### src/rtl/ps2_host_tx_pkg.sv
// -----------------------------------------------------------------------------
// ps2_host_tx_pkg
//   Constants shared by the PS/2 host transmitter and the receive path:
//   - PS/2 protocol timing in microseconds (inhibit, start and frame timeouts)
//   - keyboard command codes and the device acknowledge code
//   - us_to_cycles(): converts a microsecond duration into inclk cycles
// -----------------------------------------------------------------------------
package ps2_host_tx_pkg;

   // Protocol timing, microseconds
   localparam int unsigned PS2_INHIBIT_US   = 100;    // clock held low before the request
   localparam int unsigned PS2_START_TMO_US = 15000;  // request to first device clock edge
   localparam int unsigned PS2_FRAME_TMO_US = 2000;   // first device clock edge to ACK

   // Keyboard command set
   localparam logic [7:0] PS2_CMD_SET_LEDS  = 8'hED;
   localparam logic [7:0] PS2_CMD_TYPEMATIC = 8'hF3;
   localparam logic [7:0] PS2_CMD_RESET     = 8'hFF;
   localparam logic [7:0] PS2_RESP_ACK      = 8'hFA;

   // Cycle count for a duration; the product is formed in 64 bits because
   // 15000 us at 50 MHz already exceeds the 32-bit range before the divide.
   function automatic logic [31:0] us_to_cycles(input int unsigned us,
                                                input int unsigned hz);
      return 32'((64'(us) * 64'(hz)) / 64'd1_000_000);
   endfunction

endpackage

### src/rtl/ps2_falldet.sv
// -----------------------------------------------------------------------------
// ps2_falldet
//   Two-flop synchronizer for one raw PS/2 pin plus a falling-edge strobe.
//   Ports:
//     inclk        in   system clock
//     async_reset  in   asynchronous, active-high reset
//     pin_i        in   raw, asynchronous pin level
//     level        out  synchronized pin level
//     fall         out  one-cycle strobe, synchronized level went 1 -> 0
// -----------------------------------------------------------------------------
module ps2_falldet (
   input  logic inclk,
   input  logic async_reset,
   input  logic pin_i,
   output logic level,
   output logic fall
);

   logic meta;
   logic sync;
   logic sync_d;

   // NOTE: the synchronizer resets to 1 (the idle level of an open-drain bus
   // with pull-up); resetting it to 0 would fabricate a fall strobe as soon as
   // reset releases, which the transmitter would take as a device clock edge.
   always_ff @(posedge inclk or posedge async_reset) begin
      if (async_reset) begin
         meta   <= 1'b1;
         sync   <= 1'b1;
         sync_d <= 1'b1;
      end else begin
         meta   <= pin_i;
         sync   <= meta;
         sync_d <= sync;
      end
   end

   assign level = sync;
   // Decoded straight from flops so the consumer reacts on the very next edge:
   // pin edge -> 2 synchronizer cycles -> 1 registered response cycle.
   assign fall  = sync_d & ~sync;

endmodule

### src/rtl/ps2_host_tx.sv
// -----------------------------------------------------------------------------
// ps2_host_tx
//   Host-to-device transmitter for the PS/2 keyboard port. Sends one command
//   byte (start bit, 8 data bits LSB first, odd parity, stop) and checks the
//   device acknowledge. Pins are open drain: the block only ever pulls low
//   through the *_oe outputs. The receive path is held off while busy is high.
//   Ports:
//     inclk        in   system clock
//     async_reset  in   asynchronous, active-high reset
//     data[7:0]    in   byte to send, captured when start is accepted
//     start        in   one-cycle request, accepted only in IDLE
//     busy         out  high from accepted start until done
//     done         out  one-cycle pulse at end of transfer
//     error        out  with done: 1 = timeout or NACK; 0 whenever done is 0
//     ps2_clk_i    in   raw clock pin level
//     ps2_data_i   in   raw data pin level
//     ps2_clk_oe   out  1 = pull clock pin low
//     ps2_data_oe  out  1 = pull data pin low
// -----------------------------------------------------------------------------
module ps2_host_tx
   import ps2_host_tx_pkg::*;
#(
   parameter int unsigned INCLK        = 50_000_000,
   parameter int unsigned INHIBIT_US   = PS2_INHIBIT_US,
   parameter int unsigned START_TMO_US = PS2_START_TMO_US,
   parameter int unsigned FRAME_TMO_US = PS2_FRAME_TMO_US
) (
   input  logic       inclk,
   input  logic       async_reset,
   input  logic [7:0] data,
   input  logic       start,
   output logic       busy,
   output logic       done,
   output logic       error,
   input  logic       ps2_clk_i,
   input  logic       ps2_data_i,
   output logic       ps2_clk_oe,
   output logic       ps2_data_oe
);

   // Last timer value of each phase; the timer starts at 0 on phase entry, so
   // a phase of N cycles ends when the timer reads N-1.
   localparam logic [31:0] INHIBIT_LAST = us_to_cycles(INHIBIT_US,   INCLK) - 32'd1;
   localparam logic [31:0] START_LAST   = us_to_cycles(START_TMO_US, INCLK) - 32'd1;
   localparam logic [31:0] FRAME_LAST   = us_to_cycles(FRAME_TMO_US, INCLK) - 32'd1;

   typedef enum logic [3:0] {
      S_IDLE,
      S_INHIBIT,
      S_REQ,
      S_WAIT1,
      S_SHIFT,
      S_ACK,
      S_WAIT_IDLE,
      S_FIN,
      S_FAIL
   } state_t;

   state_t      state;
   logic [31:0] timer;
   logic [31:0] timer_inc;
   logic [7:0]  shreg;      // data bits not yet driven, next one in bit 0
   logic        parity_q;
   logic [3:0]  bit_idx;    // 0..7 data, 8 parity, 9 stop
   logic        nack_q;     // data level sampled on the ACK fall
   logic        fail_req;

   logic        clk_s;
   logic        clk_fall;
   logic        data_s;
   logic        data_fall_unused;

   ps2_falldet u_clk_det (
      .inclk       (inclk),
      .async_reset (async_reset),
      .pin_i       (ps2_clk_i),
      .level       (clk_s),
      .fall        (clk_fall)
   );

   // Only the synchronized level of the data line is of interest.
   ps2_falldet u_data_det (
      .inclk       (inclk),
      .async_reset (async_reset),
      .pin_i       (ps2_data_i),
      .level       (data_s),
      .fall        (data_fall_unused)
   );

   // The timer saturates instead of wrapping so a stuck phase can never alias
   // back below its limit.
   assign timer_inc = (timer == '1) ? timer : timer + 32'd1;

   // Every abort condition in one place so the FSM has a single FAIL entry.
   // NOTE: each signal written in always_comb gets a default before the case,
   // so no path leaves it unassigned and no latch is inferred.
   always_comb begin
      fail_req = 1'b0;
      case (state)
         S_WAIT1:     fail_req = !clk_fall && (timer == START_LAST);
         S_SHIFT,
         S_WAIT_IDLE: fail_req = (timer >= FRAME_LAST);
         S_ACK:       fail_req = nack_q || (timer >= FRAME_LAST);
         default:     fail_req = 1'b0;
      endcase
   end

   // NOTE: all state and outputs update with non-blocking assignments, so
   // every decision below sees the values from before this edge regardless
   // of statement order.
   always_ff @(posedge inclk or posedge async_reset) begin
      if (async_reset) begin
         state       <= S_IDLE;
         timer       <= '0;
         shreg       <= '0;
         parity_q    <= 1'b0;
         bit_idx     <= '0;
         nack_q      <= 1'b0;
         busy        <= 1'b0;
         done        <= 1'b0;
         error       <= 1'b0;
         ps2_clk_oe  <= 1'b0;
         ps2_data_oe <= 1'b0;
      end else begin
         done  <= 1'b0;
         error <= 1'b0;
         timer <= timer_inc;

         if (fail_req) begin
            // Release both lines on the same edge that reports the failure.
            state       <= S_FAIL;
            ps2_clk_oe  <= 1'b0;
            ps2_data_oe <= 1'b0;
            busy        <= 1'b0;
            done        <= 1'b1;
            error       <= 1'b1;
         end else begin
            case (state)
               S_IDLE: begin
                  if (start) begin
                     shreg       <= data;
                     parity_q    <= ~^data;
                     timer       <= '0;
                     busy        <= 1'b1;
                     ps2_clk_oe  <= 1'b1;
                     ps2_data_oe <= 1'b0;
                     state       <= S_INHIBIT;
                  end
               end

               S_INHIBIT: begin
                  if (timer == INHIBIT_LAST) begin
                     ps2_data_oe <= 1'b1;          // start bit, clock still held
                     state       <= S_REQ;
                  end
               end

               S_REQ: begin
                  ps2_clk_oe <= 1'b0;              // hand the clock to the device
                  timer      <= '0;
                  state      <= S_WAIT1;
               end

               S_WAIT1: begin
                  if (clk_fall) begin
                     ps2_data_oe <= ~shreg[0];
                     shreg       <= {1'b0, shreg[7:1]};
                     bit_idx     <= '0;
                     timer       <= '0;           // frame timer starts here
                     state       <= S_SHIFT;
                  end
               end

               S_SHIFT: begin
                  if (clk_fall) begin
                     if (bit_idx == 4'd9) begin
                        nack_q <= data_s;
                        state  <= S_ACK;
                     end else begin
                        bit_idx <= bit_idx + 4'd1;
                        case (bit_idx)
                           4'd7:    ps2_data_oe <= ~parity_q;
                           4'd8:    ps2_data_oe <= 1'b0;  // stop bit: release
                           default: begin
                              ps2_data_oe <= ~shreg[0];
                              shreg       <= {1'b0, shreg[7:1]};
                           end
                        endcase
                     end
                  end
               end

               S_ACK: begin
                  state <= S_WAIT_IDLE;               // NACK leaves via fail_req
               end

               S_WAIT_IDLE: begin
                  if (clk_s && data_s) begin
                     busy  <= 1'b0;
                     done  <= 1'b1;
                     state <= S_FIN;
                  end
               end

               S_FIN, S_FAIL: begin
                  state <= S_IDLE;                    // start is ignored here
               end

               default: begin
                  ps2_clk_oe  <= 1'b0;
                  ps2_data_oe <= 1'b0;
                  busy        <= 1'b0;
                  state       <= S_IDLE;
               end
            endcase
         end
      end
   end

endmodule
### config.mk
export PLATFORM = asap7
export DESIGN_NAME = ps2_host_tx
export DESIGN_NICKNAME = d
export VERILOG_FILES = /design/src/rtl/ps2_host_tx_pkg.sv /design/src/rtl/ps2_falldet.sv /design/src/rtl/ps2_host_tx.sv
export SDC_FILE = /design/constraint.sdc
export NUM_CORES = 1
export LEC_CHECK = 0
export BUFFER_PORTS_ARGS = -buffer_cell BUFx2_ASAP7_75t_R
export CORE_ASPECT_RATIO = 0.9
export CORE_MARGIN = 1.5
export CORE_UTILIZATION = 30
export CORNER = TC
export CTS_BUF_LIST = BUFx4_ASAP7_75t_R
export CTS_CLUSTER_SIZE = 12
export DETAILED_ROUTE_END_ITERATION = 10
export PLACE_DENSITY = 0.45
export REMOVE_ABC_BUFFERS = 1
export SLEW_MARGIN = 20
export SYNTH_ARGS = -nofsm -noshare
export SYNTH_HDL_FRONTEND = slang
export SYNTH_SLANG_ARGS = --single-unit
### constraint.sdc
# times in ps, capacitances in fF
create_clock -name inclk -period 380 [get_ports inclk]
set_clock_uncertainty 5 [all_clocks]
set_input_delay 0 -clock inclk [delete_from_list [all_inputs] [get_ports inclk]]
set_output_delay 0 -clock inclk [all_outputs]
set_load 2 [all_outputs]
### asap7_excerpts/config.mk
# Excerpt of asap7/config.mk
# The design's config.mk overrides what is set with ?=.
export DONT_USE_CELLS          = *x1p*_ASAP7* *xp*_ASAP7*
export DONT_USE_CELLS          += SDF* ICG*
export PLACE_DENSITY ?= 0.60
export MIN_ROUTING_LAYER       ?= M2
export MIN_CLK_ROUTING_LAYER   ?= M4
export MAX_ROUTING_LAYER       ?= M7
### asap7_excerpts/tech.lef
# Excerpt of asap7/lef/asap7_tech_1x_201209.lef
LAYER M2
  TYPE ROUTING ;
  DIRECTION HORIZONTAL ;
  WIDTH 0.018 ;
  PITCH 0.045 0.036 ;
END M2
LAYER M3
  TYPE ROUTING ;
  DIRECTION VERTICAL ;
  PITCH 0.036 ;
  WIDTH 0.018 ;
END M3
LAYER M4
  TYPE ROUTING ;
  DIRECTION HORIZONTAL ;
  PITCH 0.048 ;
  WIDTH 0.024 ;
END M4
LAYER M5
  TYPE ROUTING ;
  DIRECTION VERTICAL ;
  PITCH 0.048 ;
  WIDTH 0.024 ;
END M5
LAYER M6
  TYPE ROUTING ;
  DIRECTION HORIZONTAL ;
  PITCH 0.064 ;
  WIDTH 0.032 ;
END M6
LAYER M7
  TYPE ROUTING ;
  DIRECTION VERTICAL ;
  PITCH 0.064 ;
  WIDTH 0.032 ;
  TYPE ROUTING ;
  DIRECTION VERTICAL ;
END M7
# Excerpt of asap7/lef/asap7sc7p5t_28_R_1x_220121a.lef
SITE asap7sc7p5t
  CLASS CORE ;
  SIZE 0.054 BY 0.270 ;
END asap7sc7p5t
### asap7_excerpts/setRC.tcl
# Excerpt of asap7/setRC.tcl
# Resistance in kohm and capacitance in fF, per um of wire. Final timing uses extracted values instead.
set_layer_rc -layer M2 -resistance 4.62311E-02 -capacitance 1.84542E-01
set_layer_rc -layer M3 -resistance 3.63251E-02 -capacitance 1.53955E-01
set_layer_rc -layer M4 -resistance 2.03083E-02 -capacitance 1.89434E-01
set_layer_rc -layer M5 -resistance 1.93005E-02 -capacitance 1.71593E-01
set_layer_rc -layer M6 -resistance 1.18619E-02 -capacitance 1.76146E-01
set_layer_rc -layer M7 -resistance 1.25311E-02 -capacitance 1.47030E-01
set_wire_rc -signal -resistance 3.23151E-02 -capacitance 1.73323E-01
set_wire_rc -clock -resistance 5.13971E-02 -capacitance 1.44549E-01
### asap7_excerpts/cells.lib
/* Excerpt of the cell library that the flow read, with its values unchanged. It holds, for a
   selection of cell families, the type with the most instances after synthesis of the first run.
   Some cells of the worst setup path after synthesis of the first run are included. Delay tables
   are given for some arcs of that path, cut to the rows and columns near its slews and loads. Of an
   arc's conditions, only those that set its delay on the path are kept. All files have the units
   and conditions of the first. Other cells, attributes and tables are omitted. */
/* asap7/lib/NLDM/asap7sc7p5t_AO_RVT_TT_nldm_211120.lib.gz */
library (asap7sc7p5t_AO_RVT_TT_nldm_211120) {
  delay_model : table_lookup;
  capacitive_load_unit (1,ff);
  leakage_power_unit : "1pW";
  time_unit : "1ps";
  voltage_unit : "1V";
  nom_temperature : 25;
  nom_voltage : 0.7;
  operating_conditions (PVT_0P7V_25C) {
    process : 1;
    temperature : 25;
    voltage : 0.7;
  }
  cell (AO21x1_ASAP7_75t_R) {
    area : 0.08748;
    leakage_power () {
      value : 121.333;
    }
    pin (Y) {
      direction : output;
      function : "(A1 * A2) + (B)";
    }
    pin (A1) {
      direction : input;
      capacitance : 0.556025;
    }
    pin (A2) {
      direction : input;
      capacitance : 0.57002;
    }
    pin (B) {
      direction : input;
      capacitance : 0.570737;
    }
  }
}
/* asap7/lib/NLDM/asap7sc7p5t_INVBUF_RVT_TT_nldm_220122.lib.gz */
library (asap7sc7p5t_INVBUF_RVT_TT_nldm_211120) {
  lu_table_template (delay_template_7x7_x1) {
    variable_1 : input_net_transition;
    variable_2 : total_output_net_capacitance;
  }
  cell (BUFx6f_ASAP7_75t_R) {
    area : 0.1458;
    pin (Y) {
      direction : output;
      function : "A";
      timing () {
        related_pin : "A";
        timing_sense : positive_unate;
        timing_type : combinational;
        cell_fall (delay_template_7x7_x1) {
          index_1 ("20, 40");
          index_2 ("2.88, 5.76, 11.52");
          values ( \
            "21.2604, 23.4789, 27.2467", \
            "27.2737, 29.6023, 33.501" \
          );
        }
      }
    }
    pin (A) {
      direction : input;
      capacitance : 1.20287;
    }
  }
  cell (INVx1_ASAP7_75t_R) {
    area : 0.04374;
    leakage_power () {
      value : 51.1588;
    }
    pin (Y) {
      direction : output;
      function : "!A";
    }
    pin (A) {
      direction : input;
      capacitance : 0.619928;
    }
  }
}
/* asap7/lib/NLDM/asap7sc7p5t_SEQ_RVT_TT_nldm_220123.lib */
library (asap7sc7p5t_SEQ_RVT_TT_nldm_220123) {
  lu_table_template (delay_template_7x7) {
    variable_1 : input_net_transition;
    variable_2 : total_output_net_capacitance;
  }
  cell (DFFASRHQNx1_ASAP7_75t_R) {
    area : 0.37908;
    leakage_power () {
      value : 288.555;
    }
    pin (QN) {
      direction : output;
      function : "IQN";
      timing () {
        related_pin : "CLK";
        timing_sense : non_unate;
        timing_type : rising_edge;
        cell_fall (delay_template_7x7) {
          index_1 ("5, 10");
          index_2 ("0.72, 1.44, 2.88");
          values ( \
            "52.3163, 58.133, 67.2161", \
            "54.0278, 59.8579, 68.9454" \
          );
        }
      }
    }
    pin (CLK) {
      direction : input;
      capacitance : 0.462899;
    }
    pin (D) {
      direction : input;
      capacitance : 0.561679;
    }
    pin (RESETN) {
      direction : input;
      capacitance : 0.73979;
    }
    pin (SETN) {
      direction : input;
      capacitance : 1.07945;
    }
    ff (IQN,IQNN) {
      clear : "!SETN";
      clocked_on : "CLK";
      next_state : "!D";
      preset : "!RESETN";
    }
  }
}
/* asap7/lib/NLDM/asap7sc7p5t_SIMPLE_RVT_TT_nldm_211120.lib.gz */
library (asap7sc7p5t_SIMPLE_RVT_TT_nldm_211120) {
  lu_table_template (delay_template_7x7_x1) {
    variable_1 : input_net_transition;
    variable_2 : total_output_net_capacitance;
  }
  cell (AND3x1_ASAP7_75t_R) {
    area : 0.08748;
    leakage_power () {
      value : 100.76;
    }
    pin (Y) {
      direction : output;
      function : "(A * B * C)";
    }
    pin (A) {
      direction : input;
      capacitance : 0.589755;
    }
    pin (B) {
      direction : input;
      capacitance : 0.553015;
    }
    pin (C) {
      direction : input;
      capacitance : 0.55229;
    }
  }
  cell (NAND2x1_ASAP7_75t_R) {
    area : 0.08748;
    leakage_power () {
      value : 91.2355;
    }
    pin (Y) {
      direction : output;
      function : "(!A) + (!B)";
    }
    pin (A) {
      direction : input;
      capacitance : 0.990183;
    }
    pin (B) {
      direction : input;
      capacitance : 0.990331;
    }
  }
  cell (OR5x1_ASAP7_75t_R) {
    area : 0.11664;
    pin (Y) {
      direction : output;
      function : "(A) + (B) + (C) + (D) + (E)";
      timing () {
        related_pin : "E";
        timing_sense : positive_unate;
        timing_type : combinational;
        cell_fall (delay_template_7x7_x1) {
          index_1 ("10, 20, 40");
          index_2 ("1.44, 2.88");
          values ( \
            "51.051, 58.3369", \
            "52.9409, 60.2208", \
            "56.1852, 63.4548" \
          );
        }
      }
    }
    pin (A) {
      direction : input;
      capacitance : 0.516661;
    }
    pin (B) {
      direction : input;
      capacitance : 0.469667;
    }
    pin (C) {
      direction : input;
      capacitance : 0.468006;
    }
    pin (D) {
      direction : input;
      capacitance : 0.468636;
    }
    pin (E) {
      direction : input;
      capacitance : 0.505944;
    }
  }
  cell (XOR2x2_ASAP7_75t_R) {
    area : 0.16038;
    pin (Y) {
      direction : output;
      function : "(A * !B) + (!A * B)";
      timing () {
        related_pin : "B";
        timing_sense : negative_unate;
        timing_type : combinational;
        when : "A";
        cell_rise (delay_template_7x7_x1) {
          index_1 ("20, 40, 80");
          index_2 ("1.44, 2.88");
          values ( \
            "37.7394, 41.5295", \
            "43.6157, 47.4716", \
            "52.0016, 55.7896" \
          );
        }
      }
    }
    pin (A) {
      direction : input;
      capacitance : 0.920837;
    }
    pin (B) {
      direction : input;
      capacitance : 0.972031;
    }
  }
}
After elaboration in Yosys (flattened, before gate mapping)
Cells that the tools add are included.
W data, S select, Z words.

cells by class
  $add $sub $neg = 2
  reduce and logical (&&, ||, !) cells = 21
  equality and inequality tests = 29
  order comparisons = 1
  mux-type cells = 42
  bitwise logic cells = 5

operator list
  operator                 number
  $mux W32                 4
  $pmux W32 S3             1
  $mux W4                  10
  $mux W8                  5
  $add A32 B1 Y32 const B  1
  $eq A32 B13 Y1 const B   1
  $eq A32 B20 Y1 const B   1
  $eq A32 B32 Y1 const B   1
  $ge A32 B17 Y1 const B   1
  $pmux W4 S7              1
  $pmux W8 S3              1
  $ne A3 B3 Y1 const B     7
  $eq A4 B3 Y1 const B     5
  $mux W1                  14
  $reduce_or A7 Y1         2
  $eq A4 B4 Y1 const B     3
  $reduce_and A6 Y1        2
  $ne A2 B2 Y1 const B     5
  $eq A4 B2 Y1 const B     2
  $pmux W4 S2              1
  $reduce_xnor A8 Y1       1
  $reduce_and A7 Y1        1
  $ne A2 B1 Y1 const B     3
  $pmux W1 S3              2
  other kinds (18)         25

word-level totals
  word-level logic and storage cells = 116
  register bits = 60
  input bits = 13
  output and inout bits = 5

Longest topological paths before layout
Gate-level depths: netlist of the first run.

  depth in word-level cells = 7
  mapped depth = 9

Cells and area by module
Synthesis of the first run repeated with hierarchy kept, for this count alone.

unflattened totals
  cell total of the unflattened synthesis = 386
  area, all modules = 54.748 um^2

by module, submodules not included
  module       cells an instance  instances  area each (um^2)
  ps2_host_tx  370                1          51.744
  ps2_falldet  8                  2          1.502

Worst setup path after synthesis of the first run
Ideal clock, no wire load.

  kind = reg-to-reg
  start = register timer[5]
  end = register timer[27]
  data required time = 356.5 ps
  cell stages (with the launch flop) = 8
  arrival time = 338.6 ps
  setup time = 18.5 ps
  clock period less this slack = 362.1 ps
  setup slack = 17.9 ps
  cells stage by stage = DFFASRHQNx1 BUFx6f OR5x1 OR4x2 OR3x1 OR4x1 XOR2x2 AND2x4

between the ends
  word-level cells in the longest chain between the ends = 5

ends and longest elaborated chain
  item                                               line                                    RTL
  start: declaration                                 ps2_host_tx.sv:60                       logic [31:0] timer;
  start signal: assignment                           ps2_host_tx.sv:127                      timer <= timer_inc;
  $add A32 B1 Y32 or $eq A32 B32 Y1 (tied branches)  ps2_host_tx.sv:92                       assign timer_inc = (timer == '1) ? timer : timer + 32'd1;
  $mux W32                                           ps2_host_tx.sv:92
  $mux W32 (on tied branches)                        ps2_host_tx.sv:165, ps2_host_tx.sv:140
  $pmux W32 S3                                       ps2_host_tx.sv:138                      case (state)
  $mux W32 (*)                                       ps2_host_tx.sv:129                      if (fail_req) begin

Mark *: on every way between the ends. The rest lies on a longest branch, timed or not.
A chain may end at the register's enable or synchronous reset.

Worst setup path in the final report of the first run
Same ends and word-level chain as after synthesis.

The excerpt's cells in the synthesized netlist of the first run
cells by type
  cell              number  area of all instances (um^2)
  DFFASRHQNx1       60      22.745
  INVx1             39      1.706
  AND3x1            35      3.062
  NAND2x1           24      2.100
  AO21x1            21      1.837
  OR5x1             10      1.166
  XOR2x2            6       0.962
  BUFx6f            1       0.146
  other types (26)  201     21.593
  total             397     55.317

Cell delays on the worst setup path before layout of the first run
Ideal clock, no wire load.

launch
  kind = reg-to-reg
  clock arrival at the launching flip-flop = 0.0 ps

arc by arc
  cell         pins       edge in and out  slew at the input (ps)  fanout  output load (fF)  cell delay (ps)  arrival at the output (ps)
  DFFASRHQNx1  CLK to QN  rise to fall     0.0                     1       1.20              54.5             54.5
  BUFx6f       A to Y     fall to fall     25.6                    6       4.93              24.5             79.0
  OR5x1        E to Y     fall to fall     10.7                    4       2.14              54.7             133.8
  OR4x2        C to Y     fall to fall     26.5                    6       4.68              58.4             192.2
  OR3x1        A to Y     fall to fall     29.0                    5       2.73              41.1             233.3
  OR4x1        D to Y     fall to fall     25.4                    3       2.46              49.2             282.5
  XOR2x2       B to Y     fall to rise     26.3                    1       0.99              38.4             320.9
  AND2x4       B to Y     rise to rise     11.2                    1       0.56              17.7             338.6

at the end point
  arrival time = 338.6 ps
  data required time = 356.5 ps
  setup slack = 17.9 ps

==> flow_summary.json, run 1 <==
{
  "power.total_uw": 703,
  "finalInstanceArea_um2": 65.6,
  "yosysWarnings": 1,
  "cts_root_buffer": "BUFx4",
  "crit-reg2reg-launch": "timer[5]$_DFF_PP0_",
  "placedCellCount": 576,
  "cts.sinks": 60,
  "clk_pin_slew_ps": 22,
  "synth_cell_types": 34,
  "syn_inst": 397,
  "cts_made_buffers": 9,
  "globalRouteTotalUtil_pct": 5.46,
  "use_m3_pct": 9.52,
  "finalSetupViolCount": 0,
  "r2r-end": "timer[27]$_DFF_PP0_",
  "postLayoutCoreUtil_pct": 36.2,
  "die_h_um": 15.9,
  "htreeDepth": 3,
  "synth_area_um2": 55.3,
  "fmax_mhz": 2720,
  "rsz0062_at_grt": "false",
  "seq_area_frac_synth_pct": 41.1,
  "pre_cts_ws_ps": 18.8,
  "multi_input_area_um2": 29.2,
  "clk_latency_ps": 63,
  "rows": 47,
  "start_util_pct": 30.6,
  "cts.path.max_buffers": 2,
  "final_cells": 609,
  "cts_setup_buffers": 0,
  "io_pins": 18,
  "io_buffers": 17,
  "synth_top_area_cell": "DFFASRHQNx1",
  "cp-startpoint": "timer[5]$_DFF_PP0_",
  "overflow": 0,
  "hold_class": "primary input to flop",
  "dp_hpwl_um": 871,
  "period_minus_slack_ps": 367,
  "pwr_density_cell_nw_per_um2": 10700,
  "ys_seq_elements": 60,
  "crit_type": "flop to flop",
  "grt_max_degree": 31,
  "crit_chain": "OR5x1 > OR4x2 > OR3x1 > OR4x1 > XOR2x2 > AND2x4",
  "syn_to_final_growth_pct": 18.5,
  "peakVddDrop_mv": 2.75,
  "grt_first_pass_wirelength_mm": 1.93,
  "rr_worst_depth": 6,
  "core_um2": 181,
  "cp_top_family": "simple AND/OR/NAND/NOR gates",
  "yosys-top-cells-count": "DFFASRHQNx1, INVx1, AND3x1",
  "cts_tree": "done",
  "crit_arrival_ps": 408,
  "drv_cap": 0,
  "dr_wl_m3_um": 528,
  "cpMaxStageDelayCell": "DFFASRHQNx1",
  "syn_avg_cell_area_um2": 0.139,
  "routabilityCongestion": 0.542,
  "via_per_inst": 6.88,
  "critPathBufInv": 0,
  "status": "completed",
  "vias": 4191,
  "power.leakage_nw": 48.2,
  "yosysMostFrequentCell": "DFFASRHQNx1",
  "placed_area_um2": 63.0,
  "max_stage_delay_ps": 65,
  "m2_length_um": 581,
  "m2_usage_pct": 14.2,
  "ys.flop_type": "DFFASRHQNx1",
  "cp-end-kind": "flop",
  "cp.depth": 6,
  "startpoint_type": "flop",
  "fin_setup_tns_ps": 0,
  "synth_top_cell_area_share_pct": 41.1,
  "ys_async_sr_fraction_pct": 100,
  "busiest_layer": "M2",
  "cp-endpoint": "timer[27]$_DFF_PP0_",
  "hold_viol_final": 0,
  "n_fill_cell": 939,
  "seq_area_um2": 22.7,
  "totalWireLength_mm": 1.20,
  "worstPathRequired_ps": 421,
  "cp_max_fo": 6,
  "dr_wl_m4_um": 60,
  "die_x_um": 17.3,
  "die_area_um2": 275,
  "drive_above_1_share_pct": 30.1,
  "reg2reg_slack_ps": 13,
  "drc_errors": 0,
  "drtIter0Drc": 111,
  "ant_nets": 0,
  "grt_pass1_vias": 3844,
  "report.final.slew_viol_count": 0,
  "worst_slew_pin_slew_ps": 128,
  "timing.final.crit_share_pct": 96.7,
  "nets": 523,
  "first_pass_iters": 4,
  "synth_area_leaders": "DFFASRHQNx1, AND3x1, NAND2x1, AND4x1, AOI21x1",
  "post_drt_wl_per_cell_um": 1.97,
  "timing.slew.headroom_pct": 60.1,
  "holdWs_ps": 10.9,
  "fin_ws_ps": 12.7,
  "grtUsagem4_pct": 1.24,
  "diodes": 0
}
-- kinds of logic after synthesis --
logic type             count (synthesis)  synth area share (%)
buffers and inverters                 60                  6.06
XOR/XNOR                              15                  4.35
other                                  1                0.0791
AND/OR/NAND/NOR                      176                  31.2
AO/OA/AOI/OAI                         85                  17.2
flip-flops                            60                  41.1
-- area by class of cell --
type / instances / share of cell area (%)
multi-input cells: 276 / 44.5
flip-flops and latches: 60 / 34.7
repair buffers: 64 / 7.96
well taps: 94 / 4.18
tie cells: 60 / 4.00
inverters: 39 / 2.62
clock buffers: 9 / 1.40
clock inverters: 7 / 0.645
-- worst min-delay path, delay by kind of cell --
family | cells | cell delay (ps)
buffers and inverters | 2 | 21
AOI/OAI and AO/OA | 2 | 25
and+or+nand+nor | 2 | 30
-- how the worst min path moves through the flow --
stage          slack, ps  cells after the start                        to      start
2_1_floorplan        -15                      0  u_clk_det.meta$_DFF_PP1_  ps2_clk_i
3_3_place_gp         0.6                      1  u_clk_det.meta$_DFF_PP1_  ps2_clk_i
3_5_place_dp         0.5                      1  u_clk_det.meta$_DFF_PP1_  ps2_clk_i
4_1_cts                8                      6      shreg[1]$_DFFE_PP0P_    data[1]
5_1_grt                8                      6      shreg[1]$_DFFE_PP0P_    data[1]
6_report              11                      6      shreg[1]$_DFFE_PP0P_    data[1]
-- layer usage --
layer / up-vias / share of wire, %
M7: - / 0
M1: 1589 / -
M5: 0 / 2.7
M4: 21 / 5.0
M6: 0 / 0
M3: 161 / 44
M2: 2420 / 48
-- cell usage in the layout, fill, tap and decap left out --
master,count
AND2x2,16
AND2x4,1
AND3x1,35
AND3x2,1
AND4x1,20
AND5x1,7
AO21x1,21
AO221x1,3
AO31x2,2
AO32x1,1
AOI211x1,2
AOI21x1,17
BUFx2,34
BUFx3,28
BUFx4,9
BUFx6f,2
DFFASRHQNx1,60
INVx1,38
INVx2,7
INVx3,1
NAND2x1,24
NAND3x1,1
NAND3x2,1
NOR2x1,10
NOR3x1,7
OA211x2,8
OA21x2,18
OA33x2,1
OAI21x1,12
OR2x2,10
OR3x1,19
OR4x1,13
OR4x2,1
OR5x1,10
TIEHIx1,60
XNOR2x2,9
XOR2x2,6
-- power breakdown --
part,total [mW],switching [mW],internal [mW]
sequential,0.210,0.0286,0.181
combinational,0.375,0.207,0.168
clock,0.118,0.0710,0.0474
total,0.703,0.306,0.397
-- timing repair --
item / CTS / global route
hold buffers: 17 / 0
endpoints found under the hold margin: 33 / 0
gates resized for setup: 0 / 0
-- registers in the layout, summed over array words and instances (netlist names) --
register          cells
u_clk_det.sync_d      1
u_clk_det.level       1
nack_q                1
parity_q              1
shreg                 8
state                 4
ps2_data_oe           1
done                  1
busy                  1
u_data_det.meta       1
u_data_det.level      1
ps2_clk_oe            1
u_clk_det.meta        1
timer                32
bit_idx               4
error                 1
Power figures use the tool's default switching activity.
==> run 2: changes to the inputs <==
--- a/config.mk
+++ b/config.mk
@@ -6,6 +6,7 @@
 export NUM_CORES = 1
 export LEC_CHECK = 0
 export BUFFER_PORTS_ARGS = -buffer_cell BUFx2_ASAP7_75t_R
+export CAP_MARGIN = 15
 export CORE_ASPECT_RATIO = 0.9
 export CORE_MARGIN = 1.5
 export CORE_UTILIZATION = 30
@@ -13,6 +14,7 @@
 export CTS_BUF_LIST = BUFx4_ASAP7_75t_R
 export CTS_CLUSTER_SIZE = 12
 export DETAILED_ROUTE_END_ITERATION = 10
+export GPL_TIMING_DRIVEN = 0
 export PLACE_DENSITY = 0.45
 export REMOVE_ABC_BUFFERS = 1
 export SLEW_MARGIN = 20
==> run 2 against run 1 <==
Count of clock-buffer cells in the layout unchanged; core utilization decreased by 0.13 points; sequential share of layout area increased by 0.12 points; total power increased by 1.6%; non-clock buffer count decreased by 7; first-iteration DRC count decreased by 6.3%; die area unchanged; critical endpoint unchanged.
==> flow_summary.json, run 2 (synthesis gave the netlist of run 1 again) <==
{
  "core_um2": 181,
  "pwr-share-clk_pct": 17.5,
  "crit_arrival_ps": 412,
  "worstPathRequired_ps": 421,
  "cts.path.max_buffers": 2,
  "crit-reg2reg-launch": "timer[2]$_DFF_PP0_",
  "clk_pin_slew_ps": 23,
  "startpoint_type": "flop",
  "drive_above_1_share_pct": 29.9,
  "syn_to_final_growth_pct": 18.1,
  "rsz0062_at_grt": "false",
  "drc_errors": 0,
  "rr_worst_depth": 6,
  "max_stage_delay_ps": 77,
  "htreeDepth": 3,
  "pwr-share-seq_pct": 29.1,
  "pwr_density_cell_nw_per_um2": 10900,
  "largest_register": "timer",
  "globalRouteTotalUtil_pct": 5.33,
  "ant_nets": 0,
  "cts_made_buffers": 9,
  "timing.slew.headroom_pct": 59.8,
  "die_x_um": 17.3,
  "crit_chain": "OR5x1 > OR4x2 > OR3x1 > OR4x1 > XOR2x2 > AND2x4",
  "diodes": 0,
  "nets": 516,
  "die_h_um": 15.9,
  "whs_endpoint": "busy$_DFFE_PP0P_",
  "grt_pass1_vias": 3693,
  "report.final.slew_viol_count": 0,
  "holdWs_ps": 8.98,
  "first_pass_iters": 4,
  "totalWireLength_mm": 1.19,
  "top_regs": "timer x32, shreg x8",
  "peakVddDrop_mv": 3.06,
  "mostFrequentLayoutCells": "DFFASRHQNx1, TIEHIx1, INVx1, AND3x1, BUFx2",
  "post_drt_wl_per_cell_um": 1.97,
  "cts.sinks": 60,
  "die_area_um2": 275,
  "vias": 4231,
  "io_pins": 18,
  "largest_reg_flops": 32,
  "period_minus_slack_ps": 370,
  "cts_root_buffer": "BUFx4",
  "cp_top_family": "simple AND/OR/NAND/NOR gates",
  "r2r-end": "timer[27]$_DFF_PP0_",
  "start_util_pct": 30.6,
  "multi_input_area_um2": 29.3,
  "cts_tree": "done",
  "p_sw_uw": 311,
  "overflow": 0,
  "min_from": "start",
  "drtIter0Drc": 104,
  "fmax_mhz": 2700,
  "sw_frac_of_total_pct": 43.6,
  "hold_class": "primary input to flop",
  "grt_max_degree": 34,
  "cpMaxStageDelayCell": "DFFASRHQNx1",
  "power.leakage_nw": 47.1,
  "routabilityCongestion": 0.524,
  "p_int_uw": 403,
  "dp_hpwl_um": 810,
  "worst_slew_pin_slew_ps": 129,
  "drv_cap": 0,
  "rows": 47,
  "worstHoldPathCells": 6,
  "placed_area_um2": 60.6,
  "crit_type": "flop to flop",
  "reg2reg_slack_ps": 10,
  "cp_max_fo": 6,
  "critPathBufInv": 0,
  "seq_area_um2": 22.7,
  "finalInstanceArea_um2": 65.3,
  "cp-end-kind": "flop",
  "timing.final.crit_share_pct": 97.5,
  "combPwrFrac_pct": 53.4,
  "status": "completed",
  "via_per_inst": 7.03,
  "grt_first_pass_wirelength_mm": 1.87,
  "io_buffers": 17,
  "hold_viol_final": 0,
  "clk_latency_ps": 64,
  "n_fill_cell": 948,
  "finalSetupViolCount": 0
}
run 2: cell count changes in the layout (fill, tap and decap cells not counted), sizes merged:
cell / before / now
BUF: 73 / 66
run 2: how the worst max path moves through the flow:
stage                         start              endpoint  slack (ps)  depth (start not counted)
2_1_floorplan  state[0]$_DFFE_PP0P_  shreg[0]$_DFFE_PP0P_         -58                          6
3_3_place_gp   state[0]$_DFFE_PP0P_  shreg[3]$_DFFE_PP0P_        -147                          6
3_5_place_dp   state[0]$_DFFE_PP0P_  shreg[6]$_DFFE_PP0P_        -148                          6
4_1_cts        state[2]$_DFFE_PP0P_  shreg[3]$_DFFE_PP0P_         0.5                          8
5_1_grt          timer[2]$_DFF_PP0_   timer[27]$_DFF_PP0_         0.9                          6
6_report         timer[2]$_DFF_PP0_   timer[27]$_DFF_PP0_          10                          6
run 2: layout make-up:
class / instances / area share (%)
Clock buffer: 9 / 1.41
Tie cell: 60 / 4.02
Timing Repair Buffer: 57 / 7.32
Multi-Input combinational cell: 276 / 44.8
Clock inverter: 7 / 0.781
Inverter: 39 / 2.66
Sequential cell: 60 / 34.8
Tap cell: 94 / 4.20
run 2: power by group through the flow:
stage	Clock [mW]	Combinational, mW	Sequential (mW)
2_1_floorplan	0	0.281	0.228
3_3_place_gp	0	0.325	0.235
3_5_place_dp	0	0.327	0.236
4_1_cts	0.129	0.370	0.212
5_1_grt	0.136	0.401	0.210
6_report	0.125	0.381	0.208
run 2: per-layer routing:
metal | up-vias | GRT usage, % | wire, µm
M1 | 1575 | - | -
M4 | 23 | 1.33 | 72
M2 | 2461 | 13.6 | 555
M6 | 0 | 0 | 0
M5 | 0 | 2.01 | 34
M3 | 172 | 9.23 | 525
M7 | - | 0 | 0
run 2: per-stage QoR:
| step | power [mW] | util, % | TNS [ps] | instances | setup slack [ps] |
|---|---|---|---|---|---|
| 2_1_floorplan | 0.510 | - | -611 | 435 | -58.0 |
| 3_3_place_gp | 0.560 | 33.3 | -2920 | 546 | -147 |
| 3_5_place_dp | 0.562 | 33.5 | -2926 | 547 | -148 |
| 4_1_cts | 0.711 | 35.6 | 0 | 593 | 0.497 |
| 5_1_grt | 0.748 | 36.1 | 0 | 602 | 0.891 |
| 6_report | 0.714 | 36.1 | 0 | 602 | 9.60 |
run 2: tightest hold or removal path, stage by stage:
cell and delay [ps]:
BUFx2 16, INVx1 10, NAND2x1 15, NAND2x1 10, AO221x1 23, AO31x2 20
run 2: timing repair:
| item | in CTS | in global routing |
|---|---|---|
| hold buffers | 16 | 1 |
| setup buffers | 14 | 8 |
| hold endpoints to repair | 58 | 3 |
| resized for setup | 3 | 1 |
| endpoints found under the setup margin | 55 | 11 |
| pin swaps | 2 | 0 |
==> run 3: changes to the inputs <==
--- a/config.mk
+++ b/config.mk
@@ -8,7 +8,6 @@
 export BUFFER_PORTS_ARGS = -buffer_cell BUFx2_ASAP7_75t_R
 export CAP_MARGIN = 15
 export CORE_ASPECT_RATIO = 0.9
-export CORE_MARGIN = 1.5
 export CORE_UTILIZATION = 30
 export CORNER = TC
 export CTS_BUF_LIST = BUFx4_ASAP7_75t_R
--- a/constraint.sdc
+++ b/constraint.sdc
@@ -3,4 +3,4 @@
 set_clock_uncertainty 5 [all_clocks]
 set_input_delay 0 -clock inclk [delete_from_list [all_inputs] [get_ports inclk]]
 set_output_delay 0 -clock inclk [all_outputs]
-set_load 2 [all_outputs]
+set_load 5 [all_outputs]
==> run 3 against run 2 <==
Maximum frequency is 0.72% lower; highest routed layer unchanged; global-route usage grew 0.70 points; first-iteration DRC count up 22%; die area fell by 12%; worst hold slack got worse by 7.3 ps.
==> flow_summary.json, run 3 (synthesis gave the netlist of run 1 again) <==
{
  "cts_root_buffer": "BUFx4",
  "overflow": 0,
  "die_h_um": 14.9,
  "clk_pin_slew_ps": 23,
  "startpoint_type": "flop",
  "finalSetupViolCount": 0,
  "worst_slew_pin_slew_ps": 127,
  "fmax_mhz": 2680,
  "drive_above_1_share_pct": 30.3,
  "n_fill_cell": 926,
  "totalWireLength_mm": 1.17,
  "timing.slew.headroom_pct": 60.3,
  "dp_hpwl_um": 793,
  "ant_nets": 0,
  "rows": 47,
  "grt_pass1_vias": 3619,
  "io_buffers": 17,
  "routabilityCongestion": 0.543,
  "report.final.slew_viol_count": 0,
  "crit-reg2reg-launch": "timer[0]$_DFF_PP0_",
  "post_drt_wl_per_cell_um": 1.94,
  "grt_max_degree": 33,
  "grt_first_pass_wirelength_mm": 1.86,
  "pwr_density_cell_nw_per_um2": 11000,
  "via_per_inst": 6.87,
  "cts_tree": "done",
  "sw_frac_of_total_pct": 43.9,
  "p_sw_uw": 318,
  "top_regs": "timer x32, shreg x8",
  "largest_register": "timer",
  "cts_made_buffers": 9,
  "cp-startpoint": "timer[0]$_DFF_PP0_",
  "cp_top_family": "simple AND/OR/NAND/NOR gates",
  "mostFrequentLayoutCells": "DFFASRHQNx1, TIEHIx1, INVx1, AND3x1, BUFx2",
  "die_area_um2": 243,
  "drv_cap": 0,
  "pwr-share-clk_pct": 17.3,
  "pre_cts_ws_ps": -148,
  "diodes": 0,
  "status": "completed",
  "drc_errors": 0,
  "p_int_uw": 406,
  "start_util_pct": 30.6,
  "globalRouteTotalUtil_pct": 6.03,
  "power.total_uw": 723,
  "timing.final.crit_share_pct": 98.2,
  "cpMaxStageDelayCell": "DFFASRHQNx1",
  "crit_chain": "BUFx6f > OR5x1 > OR4x2 > OR3x1 > OR4x1 > XOR2x2 > AND2x4",
  "die_x_um": 16.3,
  "cp_max_fo": 8,
  "combPwrFrac_pct": 54.2,
  "syn_to_final_growth_pct": 18.7,
  "clk_latency_ps": 64,
  "crit_type": "flop to flop",
  "htreeDepth": 3,
  "core_um2": 181,
  "drtIter0Drc": 127,
  "rsz0062_at_grt": "true",
  "cp-end-kind": "flop",
  "fin_setup_tns_ps": 0,
  "critPathBufInv": 1,
  "io_pins": 18,
  "peakVddDrop_mv": 2.88,
  "hold_viol_final": 0,
  "pwr-share-seq_pct": 28.5,
  "first_pass_iters": 3,
  "postLayoutCoreUtil_pct": 36.3,
  "max_stage_delay_ps": 62,
  "largest_reg_flops": 32,
  "cts.sinks": 60,
  "vias": 4164,
  "fin_ws_ps": 6.90,
  "power.leakage_nw": 47.9,
  "hold_class": "primary input to asynchronous set/reset pin",
  "period_minus_slack_ps": 373,
  "worstPathRequired_ps": 424,
  "nets": 520,
  "cts.path.max_buffers": 2,
  "crit_arrival_ps": 417
}
[run 3: cell types whose count changed in the layout (fill, tap and decap cells not counted), sizes merged]
cell	before	now
BUF	66	70
[run 3: area by class of cell]
cell class / instances / area [µm²] / share of cell area (%)
clock buffer: 9 / 0.919 / 1.40
tie: 60 / 2.62 / 4.00
sequential: 60 / 22.7 / 34.6
clock inverter: 7 / 0.510 / 0.777
inverter: 39 / 1.74 / 2.64
multi-input combinational: 276 / 29.3 / 44.6
timing repair buffer: 61 / 5.15 / 7.84
tap: 94 / 2.74 / 4.17
[run 3: per-layer routing]
layer / up-vias / part of all wire [%] / track usage (%) / wire (µm)
M1: 1583 / - / - / -
M4: 20 / 4.9 / 1.26 / 58
M5: 0 / 2.4 / 2.22 / 28
M7: - / 0 / 0 / 0
M3: 156 / 45 / 10.2 / 524
M2: 2405 / 48 / 16.2 / 562
M6: 0 / 0 / 0 / 0
[run 3: stage by stage]
stage	instance area, µm²	hold slack (ps)	cells
after floorplan	56.2	-15.4	435
after CTS	64.8	0.817	596
after global placement	60.2	0.623	546
final	65.7	1.70	606
after global routing	65.7	0.559	606
after detailed placement	60.6	0.815	547
[run 3: what timing repair did]
action,in CTS,in global routing
hold buffers,16,0
pin swaps,1,3
endpoints found under the hold margin,44,0
setup buffers,17,10
setup endpoints to repair,55,9
gates resized for setup,3,0
[run 3: worst reg2reg max path: cells and delay by family (launching register included)]
family,cells,stage delay (ps)
buffers and inverters,1,25
AND/OR/NAND/NOR,5,226
flip-flops,1,62
XOR/XNOR,1,41
[run 3: power groups by stage]
stage	combinational [mW]	sequential, mW	clock, mW
after detailed placement	0.331	0.236	0
after global placement	0.329	0.236	0
after CTS	0.384	0.209	0.129
after floorplan	0.286	0.228	0
after global routing	0.411	0.208	0.135
final	0.392	0.206	0.125
[run 3: path summary, 6_finish.rpt]
check	endpoint	slack [ps]	cells after the start
max reg2reg	timer[27]$_DFF_PP0_	7	7
min in group inclk	busy$_DFFE_PP0P_	8	6
min reg2reg	u_clk_det.level$_DFF_PP1_	42	1
max in group asynchronous	timer[26]$_DFF_PP0_	305	6
max	timer[27]$_DFF_PP0_	7	7
min	timer[15]$_DFF_PP0_	2	6
